<file path="config.mk">
export PLATFORM = asap7
export DESIGN_NAME = csr_access_unit
export DESIGN_NICKNAME = d
export VERILOG_FILES = /design/src/rtl/csr_pkg.sv /design/src/rtl/csr_wdata_calc.sv /design/src/rtl/csr_access_unit.sv
export SDC_FILE = /design/constraint.sdc
export NUM_CORES = 1
export LEC_CHECK = 0
export ABC_AREA = 1
export BUFFER_PORTS_ARGS = -buffer_cell BUFx2_ASAP7_75t_R
export CORE_ASPECT_RATIO = 1.1
export CORE_MARGIN = 2.5
export CORE_UTILIZATION = 55
export CORNER = BC
export CTS_BUF_LIST = BUFx4_ASAP7_75t_R
export CTS_CLUSTER_SIZE = 40
export DETAILED_ROUTE_END_ITERATION = 16
export HOLD_SLACK_MARGIN = 15.0
export PLACE_DENSITY = 0.75
export SYNTH_ARGS = -nofsm -noshare
export SYNTH_HDL_FRONTEND = slang
export SYNTH_HIERARCHICAL = 1
export SYNTH_MINIMUM_KEEP_SIZE = 0
export SYNTH_SLANG_ARGS = --single-unit
</file>
<file path="constraint.sdc">
# times in ps, capacitances in fF
create_clock -name clk -period 310 [get_ports clk]
set_clock_uncertainty 5 [all_clocks]
set_input_delay 93 -clock clk [delete_from_list [all_inputs] [get_ports clk]]
set_output_delay 93 -clock clk [all_outputs]
set_load 2 [all_outputs]
</file>
<file path="src/rtl/csr_pkg.sv">
// Shared constants and types for the machine-mode CSR access unit.
// Counter addresses are only decoded when CSR_COUNTERS_EN is defined.
package csr_pkg;

    localparam logic [11:0] CSR_MSTATUS   = 12'h300;
    localparam logic [11:0] CSR_MIE       = 12'h304;
    localparam logic [11:0] CSR_MTVEC     = 12'h305;
    localparam logic [11:0] CSR_MSCRATCH  = 12'h340;
    localparam logic [11:0] CSR_MEPC      = 12'h341;
    localparam logic [11:0] CSR_MCAUSE    = 12'h342;

    localparam logic [11:0] CSR_MCYCLE    = 12'hB00;
    localparam logic [11:0] CSR_MCYCLEH   = 12'hB80;
    localparam logic [11:0] CSR_MINSTRET  = 12'hB02;
    localparam logic [11:0] CSR_MINSTRETH = 12'hB82;
    localparam logic [11:0] CSR_CYCLE     = 12'hC00;
    localparam logic [11:0] CSR_CYCLEH    = 12'hC80;
    localparam logic [11:0] CSR_INSTRET   = 12'hC02;
    localparam logic [11:0] CSR_INSTRETH  = 12'hC82;

    localparam logic [2:0] F3_CSRRW  = 3'b001;
    localparam logic [2:0] F3_CSRRS  = 3'b010;
    localparam logic [2:0] F3_CSRRC  = 3'b011;
    localparam logic [2:0] F3_CSRRWI = 3'b101;
    localparam logic [2:0] F3_CSRRSI = 3'b110;
    localparam logic [2:0] F3_CSRRCI = 3'b111;

    // Low two bits of mtvec/mepc are hardwired to zero.
    localparam logic [31:0] MTVEC_WARL_MASK = 32'hFFFF_FFFC;
    localparam logic [31:0] MEPC_WARL_MASK  = 32'hFFFF_FFFC;

    typedef enum logic [1:0] {
        ST_IDLE = 2'd0,
        ST_EXEC = 2'd1,
        ST_RESP = 2'd2
    } csr_state_t;

    typedef enum logic [1:0] {
        OP_RW = 2'd0,
        OP_RS = 2'd1,
        OP_RC = 2'd2
    } csr_op_t;

    function automatic csr_op_t funct3_to_op(input logic [1:0] f3_low);
        case (f3_low)
            2'b10:   return OP_RS;
            2'b11:   return OP_RC;
            default: return OP_RW;
        endcase
    endfunction

endpackage

</file>
<file path="src/rtl/csr_wdata_calc.sv">
// Combinational read-modify-write datapath: derives the new CSR value and
// whether the write actually happens for a given op, old value and source.
module csr_wdata_calc
    import csr_pkg::*;
#(
    parameter int XLEN = 32
) (
    input  csr_op_t           i_op,
    input  logic [XLEN-1:0]   i_old,
    input  logic [XLEN-1:0]   i_src,
    input  logic              i_suppress,
    output logic [XLEN-1:0]   o_wdata,
    output logic              o_we
);

    // Set/clear with a zero source field are pure reads; plain writes never are.
    always_comb begin
        o_wdata = i_src;
        o_we    = 1'b1;
        case (i_op)
            OP_RW: begin
                o_wdata = i_src;
                o_we    = 1'b1;
            end
            OP_RS: begin
                o_wdata = i_old | i_src;
                o_we    = ~i_suppress;
            end
            OP_RC: begin
                o_wdata = i_old & ~i_src;
                o_we    = ~i_suppress;
            end
            default: begin
                o_wdata = i_src;
                o_we    = 1'b1;
            end
        endcase
    end

endmodule

</file>
<file path="src/rtl/csr_access_unit.sv">
// Execute-stage Zicsr unit owning all machine CSRs; one request at a time.
// Define CSR_COUNTERS_EN to add mcycle/minstret and their read-only aliases.
module csr_access_unit
    import csr_pkg::*;
#(
    parameter int XLEN = 32
) (
    input  logic              clk,
    input  logic              nreset,
    input  logic              req_valid,
    output logic              req_ready,
    input  logic [2:0]        req_funct3,
    input  logic [11:0]       req_addr,
    input  logic [XLEN-1:0]   req_rs1_val,
    input  logic [4:0]        req_zimm,
    input  logic              req_rs1_is_x0,
    output logic              rsp_valid,
    input  logic              rsp_ready,
    output logic [XLEN-1:0]   rsp_rdata,
    output logic              rsp_illegal,
    input  logic              instret_pulse
);

    csr_state_t        r_state;
    csr_op_t           r_op;
    logic              r_f3_illegal;
    logic [11:0]       r_addr;
    logic [XLEN-1:0]   r_src;
    logic              r_src_zero;

    logic              r_req_ready;
    logic              r_rsp_valid;
    logic [XLEN-1:0]   r_rsp_rdata;
    logic              r_rsp_illegal;

    logic [XLEN-1:0]   r_mstatus;
    logic [XLEN-1:0]   r_mie;
    logic [XLEN-1:0]   r_mtvec;
    logic [XLEN-1:0]   r_mscratch;
    logic [XLEN-1:0]   r_mepc;
    logic [XLEN-1:0]   r_mcause;

    logic [XLEN-1:0]   w_src;
    logic              w_src_zero;
    logic [XLEN-1:0]   w_rdata;
    logic              w_addr_hit;
    logic              w_read_only;
    logic [XLEN-1:0]   w_wdata;
    logic              w_we;
    logic              w_illegal;
    logic              w_commit;

`ifdef CSR_COUNTERS_EN
    logic [63:0]       r_mcycle;
    logic [63:0]       r_minstret;
    logic              w_wr_mcycle_lo;
    logic              w_wr_mcycle_hi;
    logic              w_wr_minstret_lo;
    logic              w_wr_minstret_hi;
`else
    logic              w_unused_instret;
    assign w_unused_instret = instret_pulse;
`endif

    assign w_src      = req_funct3[2] ? {{(XLEN-5){1'b0}}, req_zimm} : req_rs1_val;
    assign w_src_zero = req_funct3[2] ? (req_zimm == 5'd0) : req_rs1_is_x0;

    assign req_ready   = r_req_ready;
    assign rsp_valid   = r_rsp_valid;
    assign rsp_rdata   = r_rsp_rdata;
    assign rsp_illegal = r_rsp_illegal;

    // Read mux over the latched address; a miss marks the address unimplemented.
    always_comb begin
        w_rdata    = '0;
        w_addr_hit = 1'b1;
        case (r_addr)
            CSR_MSTATUS:   w_rdata = r_mstatus;
            CSR_MIE:       w_rdata = r_mie;
            CSR_MTVEC:     w_rdata = r_mtvec;
            CSR_MSCRATCH:  w_rdata = r_mscratch;
            CSR_MEPC:      w_rdata = r_mepc;
            CSR_MCAUSE:    w_rdata = r_mcause;
`ifdef CSR_COUNTERS_EN
            CSR_MCYCLE,
            CSR_CYCLE:     w_rdata = r_mcycle[31:0];
            CSR_MCYCLEH,
            CSR_CYCLEH:    w_rdata = r_mcycle[63:32];
            CSR_MINSTRET,
            CSR_INSTRET:   w_rdata = r_minstret[31:0];
            CSR_MINSTRETH,
            CSR_INSTRETH:  w_rdata = r_minstret[63:32];
`endif
            default: begin
                w_rdata    = '0;
                w_addr_hit = 1'b0;
            end
        endcase
    end

    csr_wdata_calc #(
        .XLEN       (XLEN)
    ) u_wdata_calc (
        .i_op       (r_op),
        .i_old      (w_rdata),
        .i_src      (r_src),
        .i_suppress (r_src_zero),
        .o_wdata    (w_wdata),
        .o_we       (w_we)
    );

    assign w_read_only = (r_addr[11:10] == 2'b11);
    assign w_illegal   = r_f3_illegal || !w_addr_hit || (w_we && w_read_only);
    assign w_commit    = (r_state == ST_EXEC) && w_we && !w_illegal;

    // Request/response sequencing; all handshake outputs are registered here.
    always_ff @(posedge clk or negedge nreset) begin
        if (!nreset) begin
            r_state       <= ST_IDLE;
            r_op          <= OP_RW;
            r_f3_illegal  <= 1'b0;
            r_addr        <= '0;
            r_src         <= '0;
            r_src_zero    <= 1'b0;
            r_req_ready   <= 1'b1;
            r_rsp_valid   <= 1'b0;
            r_rsp_rdata   <= '0;
            r_rsp_illegal <= 1'b0;
        end else begin
            case (r_state)
                ST_IDLE: begin
                    if (req_valid) begin
                        r_op         <= funct3_to_op(req_funct3[1:0]);
                        r_f3_illegal <= (req_funct3[1:0] == 2'b00);
                        r_addr       <= req_addr;
                        r_src        <= w_src;
                        r_src_zero   <= w_src_zero;
                        r_req_ready  <= 1'b0;
                        r_state      <= ST_EXEC;
                    end
                end
                ST_EXEC: begin
                    r_rsp_valid   <= 1'b1;
                    r_rsp_rdata   <= w_illegal ? '0 : w_rdata;
                    r_rsp_illegal <= w_illegal;
                    r_state       <= ST_RESP;
                end
                ST_RESP: begin
                    if (rsp_ready) begin
                        r_rsp_valid <= 1'b0;
                        r_req_ready <= 1'b1;
                        r_state     <= ST_IDLE;
                    end
                end
                default: begin
                    r_rsp_valid <= 1'b0;
                    r_req_ready <= 1'b1;
                    r_state     <= ST_IDLE;
                end
            endcase
        end
    end

    // Machine CSR storage; WARL bits are cleared on the way in.
    always_ff @(posedge clk or negedge nreset) begin
        if (!nreset) begin
            r_mstatus  <= '0;
            r_mie      <= '0;
            r_mtvec    <= '0;
            r_mscratch <= '0;
            r_mepc     <= '0;
            r_mcause   <= '0;
        end else if (w_commit) begin
            case (r_addr)
                CSR_MSTATUS:  r_mstatus  <= w_wdata;
                CSR_MIE:      r_mie      <= w_wdata;
                CSR_MTVEC:    r_mtvec    <= w_wdata & MTVEC_WARL_MASK;
                CSR_MSCRATCH: r_mscratch <= w_wdata;
                CSR_MEPC:     r_mepc     <= w_wdata & MEPC_WARL_MASK;
                CSR_MCAUSE:   r_mcause   <= w_wdata;
                default: ;
            endcase
        end
    end

`ifdef CSR_COUNTERS_EN
    assign w_wr_mcycle_lo   = w_commit && (r_addr == CSR_MCYCLE);
    assign w_wr_mcycle_hi   = w_commit && (r_addr == CSR_MCYCLEH);
    assign w_wr_minstret_lo = w_commit && (r_addr == CSR_MINSTRET);
    assign w_wr_minstret_hi = w_commit && (r_addr == CSR_MINSTRETH);

    // A software write to either half replaces that edge's increment.
    always_ff @(posedge clk or negedge nreset) begin
        if (!nreset) begin
            r_mcycle   <= '0;
            r_minstret <= '0;
        end else begin
            if (w_wr_mcycle_lo) begin
                r_mcycle <= {r_mcycle[63:32], w_wdata};
            end else if (w_wr_mcycle_hi) begin
                r_mcycle <= {w_wdata, r_mcycle[31:0]};
            end else begin
                r_mcycle <= r_mcycle + 64'd1;
            end

            if (w_wr_minstret_lo) begin
                r_minstret <= {r_minstret[63:32], w_wdata};
            end else if (w_wr_minstret_hi) begin
                r_minstret <= {w_wdata, r_minstret[31:0]};
            end else if (instret_pulse) begin
                r_minstret <= r_minstret + 64'd1;
            end
        end
    end
`endif

endmodule

</file>
==> results of run 1 <==
[path summary, 6_finish.rpt]
path | end | from | cells after the start
worst max-delay path | r_mscratch[23] | r_addr[0] | 9
worst min-delay path | r_mstatus[19] | nreset | 1
worst max register to register | r_mscratch[23] | r_addr[0] | 9
worst min register to register | rsp_rdata[1] | rsp_rdata[1] | 1
max in group asynchronous | r_addr[6] | nreset | 2
min in group clk | r_addr[8] | req_addr[8] | 2
[registers in the layout, indices dropped and copies added (netlist names)]
register and count:
r_f3_illegal 1, r_mcause 32, rsp_rdata 32, rsp_valid 1, r_state 2, r_mie 32
r_addr 12, req_ready 1, r_mscratch 32, r_mstatus 32, r_src 32, r_src_zero 1
r_mepc 30, rsp_illegal 1, r_op 2, r_mtvec 30
[cells in the final DEF (no fill, tap or decap)]
master,instances
BUFx4_ASAP7_75t_R,79
NAND3x1_ASAP7_75t_R,122
OR2x2_ASAP7_75t_R,21
BUFx5_ASAP7_75t_R,1
AO21x1_ASAP7_75t_R,93
NAND3x2_ASAP7_75t_R,1
INVx1_ASAP7_75t_R,327
BUFx2_ASAP7_75t_R,90
AND2x2_ASAP7_75t_R,8
BUFx24_ASAP7_75t_R,2
OR5x1_ASAP7_75t_R,1
TIEHIx1_ASAP7_75t_R,273
NOR3x1_ASAP7_75t_R,236
XNOR2x1_ASAP7_75t_R,1
DFFASRHQNx1_ASAP7_75t_R,273
NAND2x2_ASAP7_75t_R,7
BUFx6f_ASAP7_75t_R,62
AND4x1_ASAP7_75t_R,3
AOI22x1_ASAP7_75t_R,7
NOR2x2_ASAP7_75t_R,9
AOI21x1_ASAP7_75t_R,193
INVx3_ASAP7_75t_R,1
OAI22x1_ASAP7_75t_R,4
AND3x1_ASAP7_75t_R,32
BUFx3_ASAP7_75t_R,99
OAI21x1_ASAP7_75t_R,101
NOR2x1_ASAP7_75t_R,253
NAND2x1_ASAP7_75t_R,149
AND3x2_ASAP7_75t_R,1
OA211x2_ASAP7_75t_R,1
INVx2_ASAP7_75t_R,5
OA21x2_ASAP7_75t_R,4
[cells by family (layout without fill, tap and decap cells)]
kind of cell	after synthesis	after routing	share of synthesized area (%)
XOR/XNOR	1	1	0.0630
buffers and inverters	503	666	10.5
AND/OR/NAND/NOR	843	843	36.1
AO/OA/AOI/OAI	403	403	16.1
other	1	273	0.0158
flip-flops	273	273	37.3
[synthesized netlist by cell type (3+ instances only)]
master / instances
NOR2x1_ASAP7_75t_R: 260
BUFx2_ASAP7_75t_R: 125
OA21x2_ASAP7_75t_R: 4
AND4x1_ASAP7_75t_R: 3
OAI21x1_ASAP7_75t_R: 101
AO21x1_ASAP7_75t_R: 93
AND3x1_ASAP7_75t_R: 33
AND2x2_ASAP7_75t_R: 8
OR2x2_ASAP7_75t_R: 21
BUFx4f_ASAP7_75t_R: 6
DFFASRHQNx1_ASAP7_75t_R: 273
NAND3x1_ASAP7_75t_R: 123
NOR3x1_ASAP7_75t_R: 236
OAI22x1_ASAP7_75t_R: 4
AOI21x1_ASAP7_75t_R: 193
NAND2x1_ASAP7_75t_R: 154
BUFx3_ASAP7_75t_R: 20
INVx1_ASAP7_75t_R: 327
AOI22x1_ASAP7_75t_R: 7
BUFx6f_ASAP7_75t_R: 16
BUFx4_ASAP7_75t_R: 6
[metal layers]
metal / track usage [%] / part of all wire (%)
M2: 23.2 / 32
M3: 22.6 / 53
M7: 0 / 0
M4: 2.35 / 13
M6: 0 / 0
M5: 1.61 / 2.2
[power by group]
part | internal (W) | leakage [nW] | switching (W)
Clock | 0.000603 | 6.16 | 0.000500
Sequential | 0.000995 | 27.7 | 0.0000686
Combinational | 0.000451 | 119 | 0.00129
[per-stage QoR]
stage,instances,setup TNS (ps)
3_3_place_gp,2530,0
2_1_floorplan,2296,0
4_1_cts,2615,0
5_1_grt,2631,-0.524
6_report,2631,0
3_5_place_dp,2530,0
[what timing repair did]
item,CTS,global route
setup buffers,2,16
endpoints found under the setup margin,13,102
hold endpoints to repair,0,0
pin swaps,0,2
resized for setup,1,2
[area by class of cell]
class | instances | share of cell area [%]
Multi-Input combinational cell | 1247 | 46.4
Clock buffer | 79 | 2.57
Tie cell | 273 | 3.80
Timing Repair Buffer | 254 | 8.04
Inverter | 329 | 4.59
Sequential cell | 273 | 32.9
Clock inverter | 4 | 0.0789
Tap cell | 172 | 1.60
==> impl_summary.log, run 1 <==
INFO  metric final.min_clock_period = just over 300 ps
INFO  metric final_area = around 310 µm²
INFO  metric clk_latency = ~76 ps
INFO  metric numClockSinks = between 200 and 300
INFO  metric pwr_density_cell = about 12,000 mW/mm²
INFO  metric worst_slew_margin_rel = approximately 55%
INFO  metric via_count = between 15k and 20k
INFO  metric slowest_stage = DFFASRHQNx1_ASAP7_75t_R
INFO  metric achievable_freq = approximately 3.3 GHz
INFO  metric global_route.usage.total = about a tenth
INFO  metric syn-mean-instance-area = 0.137 µm²
INFO  metric cts_made_buffers = just under 50
INFO  metric htreeDepth = 2
INFO  metric die_h = 28.6 µm
INFO  metric drt-pass1-iter-count = 3
INFO  metric cts.hold.buffers_added = 0
INFO  metric post-synth-top-area-cell = DFFASRHQNx1_ASAP7_75t_R
INFO  metric ys_top_cells_by_area = DFFASRHQNx1_ASAP7_75t_R, NOR3x1_ASAP7_75t_R, NOR2x1_ASAP7_75t_R
INFO  metric startpoint_class_of_the_critical_path = flip-flop
INFO  metric nNetsFinal = ~2.5k
INFO  metric place_worst_setup_slack = between 2 and 3 ps
INFO  metric area_of_combinational_cells_with_multiple_inputs = about 150 µm²
INFO  metric antenna_cells_inserted = 0
INFO  metric fin_util = about 63%
INFO  metric clockRootBuffer = BUFx4_ASAP7_75t_R
INFO  metric port_buffers = approximately 90
INFO  metric wl_m3 = approximately 3.5 mm
INFO  metric totalWireLength = ~6.6 mm
INFO  metric critical_path.endpoint_type = flip-flop
INFO  metric grt_max_degree = just over 60
INFO  metric m2_wirelength = about 2.1 mm
INFO  metric irDropWorstVdd = 8.57 mV
INFO  metric holdWs = 23.8 ps
INFO  metric die_area = between 700 and 800 µm²
INFO  metric path_clk_slew = roughly 13 ps
INFO  metric setup_slack = between 3 and 4 ps
INFO  metric std_cell_rows = 86
INFO  metric die_width = approximately 26 µm
INFO  metric critical_path_at = 360 ps
INFO  metric holdCritPathClass = input port to async pin
INFO  metric yosys_register_bits = between 200 and 300
INFO  metric hpwl_detailed = 4.46 mm
INFO  metric number_of_standard_cells_after_synthesis = roughly 2.0k
INFO  metric r2r_setup_slack = slightly below 4 ps
INFO  metric first_pass_grt_wire_length = between 9 and 10 mm
INFO  metric synth_top_cell_area_share = a little under two fifths
INFO  metric post_synthesis_sequential_area_ratio = between 30% and 40%
INFO  metric dr_wl_m4 = 847 µm
INFO  metric power.static_leakage = 153 nW
INFO  metric drv_slew = 0
INFO  metric area_of_the_core = between 400 and 500 µm²
INFO  metric final-hold-violation-count = 0
INFO  metric per_cell_routed_wire_length = roughly 2.5 µm
INFO  metric final.period_utilization = 98.7%
INFO  metric place_congestion = 0.579
INFO  metric crit_path_max_fanout = 45
INFO  metric placed_cell_area = just over 300 µm²
INFO  metric drt_drc_violations_left = 0
INFO  metric cts_tree = built
INFO  metric overflow = 0
INFO  metric crit_chain = INVx1, AND2x2, NAND2x2, BUFx3, AOI21x1, OAI21x1, BUFx24, NOR3x1, NOR2x1
INFO  metric critical_path_class = flip-flop to flip-flop
INFO  metric syn-cell-area = around 280 µm²
INFO  metric totalPowerFinal = 0.00391 W
INFO  metric synth_ff_type = DFFASRHQNx1_ASAP7_75t_R
INFO  metric critPathTopFamily = buffers and inverters
INFO  metric synth.lib_cells_used.distinct = 29
INFO  metric path_buf_inv = 3
INFO  metric area_occupied_by_registers = between 100 and 150 µm²
INFO  metric grt_pass1_vias = 17.7k
INFO  metric yosys_warnings = 33
INFO  metric max_slew.worst_pin.slew = 144 ps
INFO  metric run_status = finished clean
INFO  metric drv_cap = 0
INFO  metric finalSetupViolations = 0
INFO  metric final.fill_count = 2,499
INFO  metric post_route_cells_drive_above_1_share = 15.9%
INFO  metric critical-path-max-stage-delay = around 53 ps
INFO  metric postRouteAntennaNets = 0
INFO  metric io_pins = 93
INFO  metric routed_via_density = 7.37
INFO  metric area_growth = 13.2%
INFO  metric initial_core_util = between 50% and 60%
INFO  metric cts-root-to-sink-buffers = 3
INFO  metric drt_iter0_drc = ~370
INFO  metric asyncSetResetFlopFracSynth = between 90% and 100%
INFO  metric cp_data_required_time = approximately 360 ps
Note: power is estimated with default switching activity, not from simulation.
==> run 2, diff against run 1 <==
- CORE_ASPECT_RATIO: 1.1 -> 1.75
- CORE_UTILIZATION: 55 -> 51
- PLACE_DENSITY: 0.75 -> 0.7
==> run 2 against run 1 <==
The run now ends with setup timing unresolved. Sequential share of layout area up 0.18 points. Via count down 2.8%. Sequential power about the same. Cell count up 1.0%. Register-to-register slack worse by 14 ps. Critical endpoint is now r_mie[28]. Largest power group unchanged.
==> impl_summary.log, run 2 (same netlist as run 1, synthesis figures left out) <==
INFO  metric routed_via_density = 7.09 (was 7.37)
INFO  metric pwr_density_cell = 12,200 mW/mm² (was 12,400 mW/mm²)
INFO  metric place_worst_setup_slack = -3.04 ps (was 2.66 ps)
INFO  metric critical_path_class = flip-flop to flip-flop (unchanged)
INFO  metric grt_max_degree = 76 (was 62)
INFO  metric nNetsFinal = 2,465 (was 2,485)
INFO  metric final_cell_mix = INVx1_ASAP7_75t_R, DFFASRHQNx1_ASAP7_75t_R, TIEHIx1_ASAP7_75t_R, NOR2x1_ASAP7_75t_R, NOR3x1_ASAP7_75t_R (unchanged)
INFO  metric first_pass_grt_wire_length = 10.1 mm (was 10.0 mm)
INFO  metric overflow = 0 (unchanged)
INFO  metric final.min_clock_period = 320 ps (was 306 ps)
INFO  metric cts.hold.buffers_added = 0 (unchanged)
INFO  metric worst_slew_margin_rel = 25.8% (was 55.1%)
INFO  metric finalSetupViolations = 24 (was 0)
INFO  metric initial_core_util = 51.8% (was 56.0%)
INFO  metric drv_cap = 0 (unchanged)
INFO  metric area_of_combinational_cells_with_multiple_inputs = 146 µm² (about the same)
INFO  metric port_buffers = 91 (unchanged)
INFO  metric run_status = finished, violations left (was finished clean)
INFO  metric cts_tree = built (unchanged)
INFO  metric clockRootBuffer = BUFx4_ASAP7_75t_R (unchanged)
INFO  metric post_route_cells_drive_above_1_share = 15.0% (was 15.9%)
INFO  metric std_cell_rows = 113 (was 86)
INFO  metric clk_latency = 74 ps (was 76 ps)
INFO  metric cts-root-to-sink-buffers = 3 (unchanged)
INFO  metric critical_path_at = 381 ps (was 360 ps)
INFO  metric final-hold-violation-count = 0 (unchanged)
INFO  metric die_h = 35.9 µm (was 28.6 µm)
INFO  metric grt_pass1_vias = 17.5k (was 17.7k)
INFO  metric setup_slack = -10.2 ps (was 3.93 ps)
INFO  metric io_pins = 93 (unchanged)
INFO  metric die_area = 812 µm² (was 754 µm²)
INFO  metric startpoint_class_of_the_critical_path = flip-flop (unchanged)
INFO  metric die_width = 22.6 µm (was 26.4 µm)
INFO  metric per_cell_routed_wire_length = 2.52 µm (was 2.50 µm)
INFO  metric final.fill_count = 2,862 (was 2,499)
INFO  metric timing.reg2reg.worst_path_depth = 10 (was 9)
INFO  metric postRouteAntennaNets = 0 (unchanged)
INFO  metric dpl.cell_count = 2,562 (was 2,530)
INFO  metric drv_slew = 0 (unchanged)
INFO  metric numClockSinks = 273 (unchanged)
INFO  metric hpwl_detailed = 4.57 mm (was 4.46 mm)
INFO  metric crit_path_max_fanout = 75 (was 45)
INFO  metric fin_util = 58.4% (was 63.4%)
INFO  metric holdWs = 15.6 ps (was 23.8 ps)
INFO  metric max_slew.worst_pin.slew = 237 ps (was 144 ps)
INFO  metric drt-pass1-iter-count = 5 (was 3)
INFO  metric layoutNonFillerInstCount = 2,658 (was 2,631)
INFO  metric leading_cell_type_in_the_layout_fill_and_taps_excluded = INVx1_ASAP7_75t_R (unchanged)
INFO  metric holdCritPathClass = input port to async pin (unchanged)
INFO  metric htreeDepth = 2 (unchanged)
INFO  metric antenna_cells_inserted = 0 (unchanged)
INFO  metric global_route.usage.total = 9.93% (was 10.3%)
INFO  metric place_congestion = 0.578 (was 0.579)
INFO  metric via_count = 18.9k (was 19.4k)
INFO  metric failed_checks = setup timing
INFO  metric power.static_leakage = 148 nW (was 153 nW)
INFO  metric totalWireLength = 6.69 mm (was 6.58 mm)
INFO  metric path_clk_slew = 14 ps (was 13 ps)
INFO  metric area_of_the_core = 535 µm² (was 495 µm²)
INFO  metric cp_data_required_time = 371 ps (was 364 ps)
INFO  metric drt_iter0_drc = 238 (was 371)
INFO  metric irDropWorstVdd = 6.52 mV (was 8.57 mV)
INFO  metric area_growth = 12.6% (was 13.2%)
INFO  metric drt_drc_violations_left = 0 (unchanged)
INFO  metric achievable_freq = 3.12 GHz (was 3.27 GHz)
INFO  metric final.period_utilization = 103% (was 98.7%)
INFO  metric critical_path.endpoint_type = flip-flop (unchanged)
INFO  metric cts_made_buffers = 46 (was 49)
INFO  metric area_occupied_by_registers = 103 µm² (unchanged)
[run 2: cell types whose count changed in the layout (fill, tap and decap cells not counted), sizes merged]
cell | previous run | this run
INV | 333 | 337
BUF | 333 | 302
[run 2: metal layers]
layer,vias up,wire length (µm),global-route usage (%),part of all wire (%)
M4,120,755,2.13,11
M5,2,120,1.52,1.8
M7,-,0,0,0
M2,10700,2090,20.7,31
M1,6898,-,-,-
M3,1088,3720,23.2,56
M6,0,3,0,0.045
[run 2: report_power, final]
part	leakage (nW)	total (W)	internal (W)	switching (W)
logic	115	0.00175	0.000452	0.00129
registers	27.7	0.00107	0.000995	0.0000701
clock network	5.21	0.000989	0.000501	0.000488
[run 2: stage by stage]
stage	power (W)	setup TNS (ps)	area (µm²)
after floorplan	0.00250	0	289
after global placement	0.00272	0	302
after detailed placement	0.00273	-12.8	302
after CTS	0.00371	0	310
after global routing	0.00393	-1.18	313
final	0.00380	-166	313
[run 2: timing repair]
| action | 4_1_cts | 5_1_grt |
|---|---|---|
| setup buffers | 4 | 19 |
| gates resized for setup | 0 | 4 |
| hold endpoints to repair | 0 | 0 |
| pin swaps | 1 | 1 |
| setup endpoints to repair | 6 | 120 |
[run 2: worst max-delay path, stage by stage (launching register included)]
cell and delay, ps:
DFFASRHQNx1_ASAP7_75t_R 52, NAND2x1_ASAP7_75t_R 21, NOR2x2_ASAP7_75t_R 16, NAND2x2_ASAP7_75t_R 24, BUFx3_ASAP7_75t_R 19, AOI21x1_ASAP7_75t_R 11, INVx1_ASAP7_75t_R 11, AOI21x1_ASAP7_75t_R 14
BUFx24_ASAP7_75t_R 28, AOI21x1_ASAP7_75t_R 30, NOR2x1_ASAP7_75t_R 13
[run 2: area by class of cell]
type / instances / area share (%)
clock buffer: 65 / 2.12
clock inverter: 8 / 0.149
inverter: 329 / 4.62
multi-input combinational: 1247 / 46.6
sequential: 273 / 33.1
tap: 226 / 2.11
tie: 273 / 3.82
timing repair buffer: 237 / 7.43
[run 2: path summary, 6_finish.rpt]
kind | startpoint | endpoint | slack, ps
min | nreset | rsp_rdata[26] | 16
max reg2reg | r_addr[11] | r_mie[28] | -10
min reg2reg | rsp_rdata[0] | rsp_rdata[0] | 34
min in group clk | req_addr[3] | r_addr[3] | 26
max in group asynchronous | nreset | r_mtvec[18] | 153
max | r_addr[11] | r_mie[28] | -10
==> run 3, diff against run 2 <==
- clock period: 310 -> 380 ps (I/O delays scaled with it)
==> run 3 against run 2 <==
The run now ends clean. Critical path depth up 3. First-iteration DRC count up 54%. Maximum frequency down 8.5%. Worst setup slack better by 40 ps. Register-to-register slack better by 40 ps. Final area down 2.1%. Power down 22%. Critical endpoint is now r_mepc[31]. Sequential cell count unchanged.
==> impl_summary.log, run 3 (same netlist as run 1, synthesis figures left out) <==
INFO  metric grt_setup_unrepaired = false
INFO  metric ctsResizeCount = 0 (unchanged)
INFO  metric drv_slew = 0 (unchanged)
INFO  metric final.min_clock_period = 350 ps (was 320 ps)
INFO  metric leading_cell_type_in_the_layout_fill_and_taps_excluded = INVx1_ASAP7_75t_R (unchanged)
INFO  metric critical_path_depth = 13 (was 10)
INFO  metric area_growth = 10.2% (was 12.6%)
INFO  metric hpwl_detailed = 4.39 mm (was 4.57 mm)
INFO  metric area_of_the_core = 535 µm² (unchanged)
INFO  metric drv_cap = 0 (unchanged)
INFO  metric io_pins = 93 (unchanged)
INFO  metric totalWireLength = 6.60 mm (was 6.69 mm)
INFO  metric critical_path_class = flip-flop to flip-flop (unchanged)
INFO  metric global_route.usage.total = 9.74% (was 9.93%)
INFO  metric final_cell_mix = INVx1_ASAP7_75t_R, DFFASRHQNx1_ASAP7_75t_R, TIEHIx1_ASAP7_75t_R, NOR2x1_ASAP7_75t_R, NOR3x1_ASAP7_75t_R (unchanged)
INFO  metric run_status = finished clean (was finished, violations left)
INFO  metric final.fill_count = 2,794 (was 2,862)
INFO  metric post_route_cells_drive_above_1_share = 13.0% (was 15.0%)
INFO  metric cpMostUsedCell = NOR2x1_ASAP7_75t_R (was AOI21x1_ASAP7_75t_R)
INFO  metric die_width = 22.6 µm (unchanged)
INFO  metric clockRootBuffer = BUFx4_ASAP7_75t_R (unchanged)
INFO  metric area_occupied_by_registers = 103 µm² (unchanged)
INFO  metric cts.hold.buffers_added = 0 (unchanged)
INFO  metric nNetsFinal = 2,410 (was 2,465)
INFO  metric first_pass_grt_wire_length = 9.94 mm (was 10.1 mm)
INFO  metric startpoint_class_of_the_critical_path = flip-flop (unchanged)
INFO  metric per_cell_routed_wire_length = 2.53 µm (was 2.52 µm)
INFO  metric std_cell_rows = 113 (unchanged)
INFO  metric htreeDepth = 2 (unchanged)
INFO  metric via_count = 18.8k (was 18.9k)
INFO  metric critical_path.endpoint_type = flip-flop (unchanged)
INFO  metric area_of_combinational_cells_with_multiple_inputs = 146 µm² (about the same)
INFO  metric grt_max_degree = 58 (was 76)
INFO  metric setup_tns = 0 ps (was -166 ps)
INFO  metric power.static_leakage = 140 nW (was 148 nW)
INFO  metric slowest_stage = DFFASRHQNx1_ASAP7_75t_R (unchanged)
INFO  metric holdCritPathClass = flip-flop to flip-flop (was input port to async pin)
INFO  metric overflow = 0 (unchanged)
INFO  metric path_buf_inv = 3 (unchanged)
INFO  metric cp_data_required_time = 433 ps (was 371 ps)
INFO  metric crit_chain = NAND2x2, NOR2x1, INVx1, NOR2x2, BUFx6f, BUFx3, AO21x1, NOR2x1, NAND2x1, NAND2x1, OAI21x1, NOR3x1, NOR2x1 (was NAND2x1, NOR2x2, NAND2x2, BUFx3, AOI21x1, INVx1, AOI21x1, BUFx24, AOI21x1, NOR2x1)
INFO  metric worst_hold_path.num_cells = 1
INFO  metric clk_latency = 75 ps (was 74 ps)
INFO  metric cts-root-to-sink-buffers = 3 (unchanged)
INFO  metric path_clk_slew = 14 ps (about the same)
INFO  metric cts_made_buffers = 45 (was 46)
INFO  metric numClockSinks = 273 (unchanged)
INFO  metric grt_pass1_vias = 17.4k (was 17.5k)
INFO  metric place_congestion = 0.563 (was 0.578)
INFO  metric achievable_freq = 2.86 GHz (was 3.12 GHz)
INFO  metric initial_core_util = 51.8% (unchanged)
INFO  metric fin_util = 57.1% (was 58.4%)
INFO  metric critPathTopFamily = simple AND/OR/NAND/NOR gates (unchanged)
INFO  metric die_h = 35.9 µm (unchanged)
INFO  metric crit_path_max_fanout = 17 (was 75)
INFO  metric pwr_density_cell = 9690 mW/mm² (was 12,200 mW/mm²)
INFO  metric drt_drc_violations_left = 0 (unchanged)
INFO  metric max_slew.worst_pin.slew = 162 ps (was 237 ps)
INFO  metric critical-path-max-stage-delay = 56 ps (was 52 ps)
INFO  metric cts_tree = built (unchanged)
INFO  metric postCtsSetupRepairBufs = 0 (was 4)
INFO  metric final-hold-violation-count = 0 (unchanged)
INFO  metric critical_path_at = 403 ps (was 381 ps)
INFO  metric r2r_setup_slack = 30 ps (was -10 ps)
INFO  metric final.period_utilization = 92.0% (was 103%)
INFO  metric finalSetupViolations = 0 (was 24)
INFO  metric timing.reg2reg.worst_path_depth = 13 (was 10)
INFO  metric routed_via_density = 7.22 (was 7.09)
INFO  metric worst_slew_margin_rel = 49.5% (was 25.8%)
INFO  metric die_area = 812 µm² (unchanged)
INFO  metric port_buffers = 91 (unchanged)
INFO  metric irDropWorstVdd = 8.79 mV (was 6.52 mV)
INFO  metric drt-pass1-iter-count = 3 (was 5)
INFO  metric antenna_cells_inserted = 0 (unchanged)
INFO  metric drt_iter0_drc = 367 (was 238)
INFO  metric postRouteAntennaNets = 0 (unchanged)
[run 3: routing by layer]
metal	global-route usage [%]	routed length (µm)	up-vias	share of wire [%]
M6	0	0	0	0
M4	2.30	747	143	11
M2	20.0	2070	10700	31
M5	1.76	148	2	2.2
M1	-	-	6789	-
M7	0	0	-	0
M3	22.6	3630	1175	55
[run 3: through the flow]
stage,area [µm²],total power (W),worst slack (ps),hold slack [ps],cells
2_1_floorplan,289,0.00204,84.4,31.8,2296
3_3_place_gp,299,0.00218,44.8,33.2,2531
3_5_place_dp,299,0.00219,39.8,33.6,2531
4_1_cts,306,0.00298,33.8,34.0,2604
5_1_grt,306,0.00307,19.8,35.1,2604
6_report,306,0.00297,30.2,34.0,2604
[run 3: area by class of cell]
cell class                 count  area share [%]
clock buffer                  62            2.07
tap                          226            2.15
tie                          273            3.90
timing repair buffer         183            5.52
multi-input combinational   1247            47.6
sequential                   273            33.8
inverter                     329            4.72
clock inverter                11           0.210
[run 3: where the power goes]
group	total [W]	leakage, nW	internal, W	switching [W]
sequential	0.000875	27.7	0.000812	0.0000633
clock	0.000796	5.08	0.000393	0.000403
combinational	0.00129	107	0.000278	0.00102
[run 3: final timing paths]
path	from	to
worst max-delay path	r_addr[3]	r_mepc[31]
worst min-delay path	rsp_rdata[1]	rsp_rdata[1]
worst max register to register	r_addr[3]	r_mepc[31]
worst min register to register	rsp_rdata[1]	rsp_rdata[1]
max in group asynchronous	nreset	r_mcause[5]
min in group asynchronous	nreset	r_mcause[24]
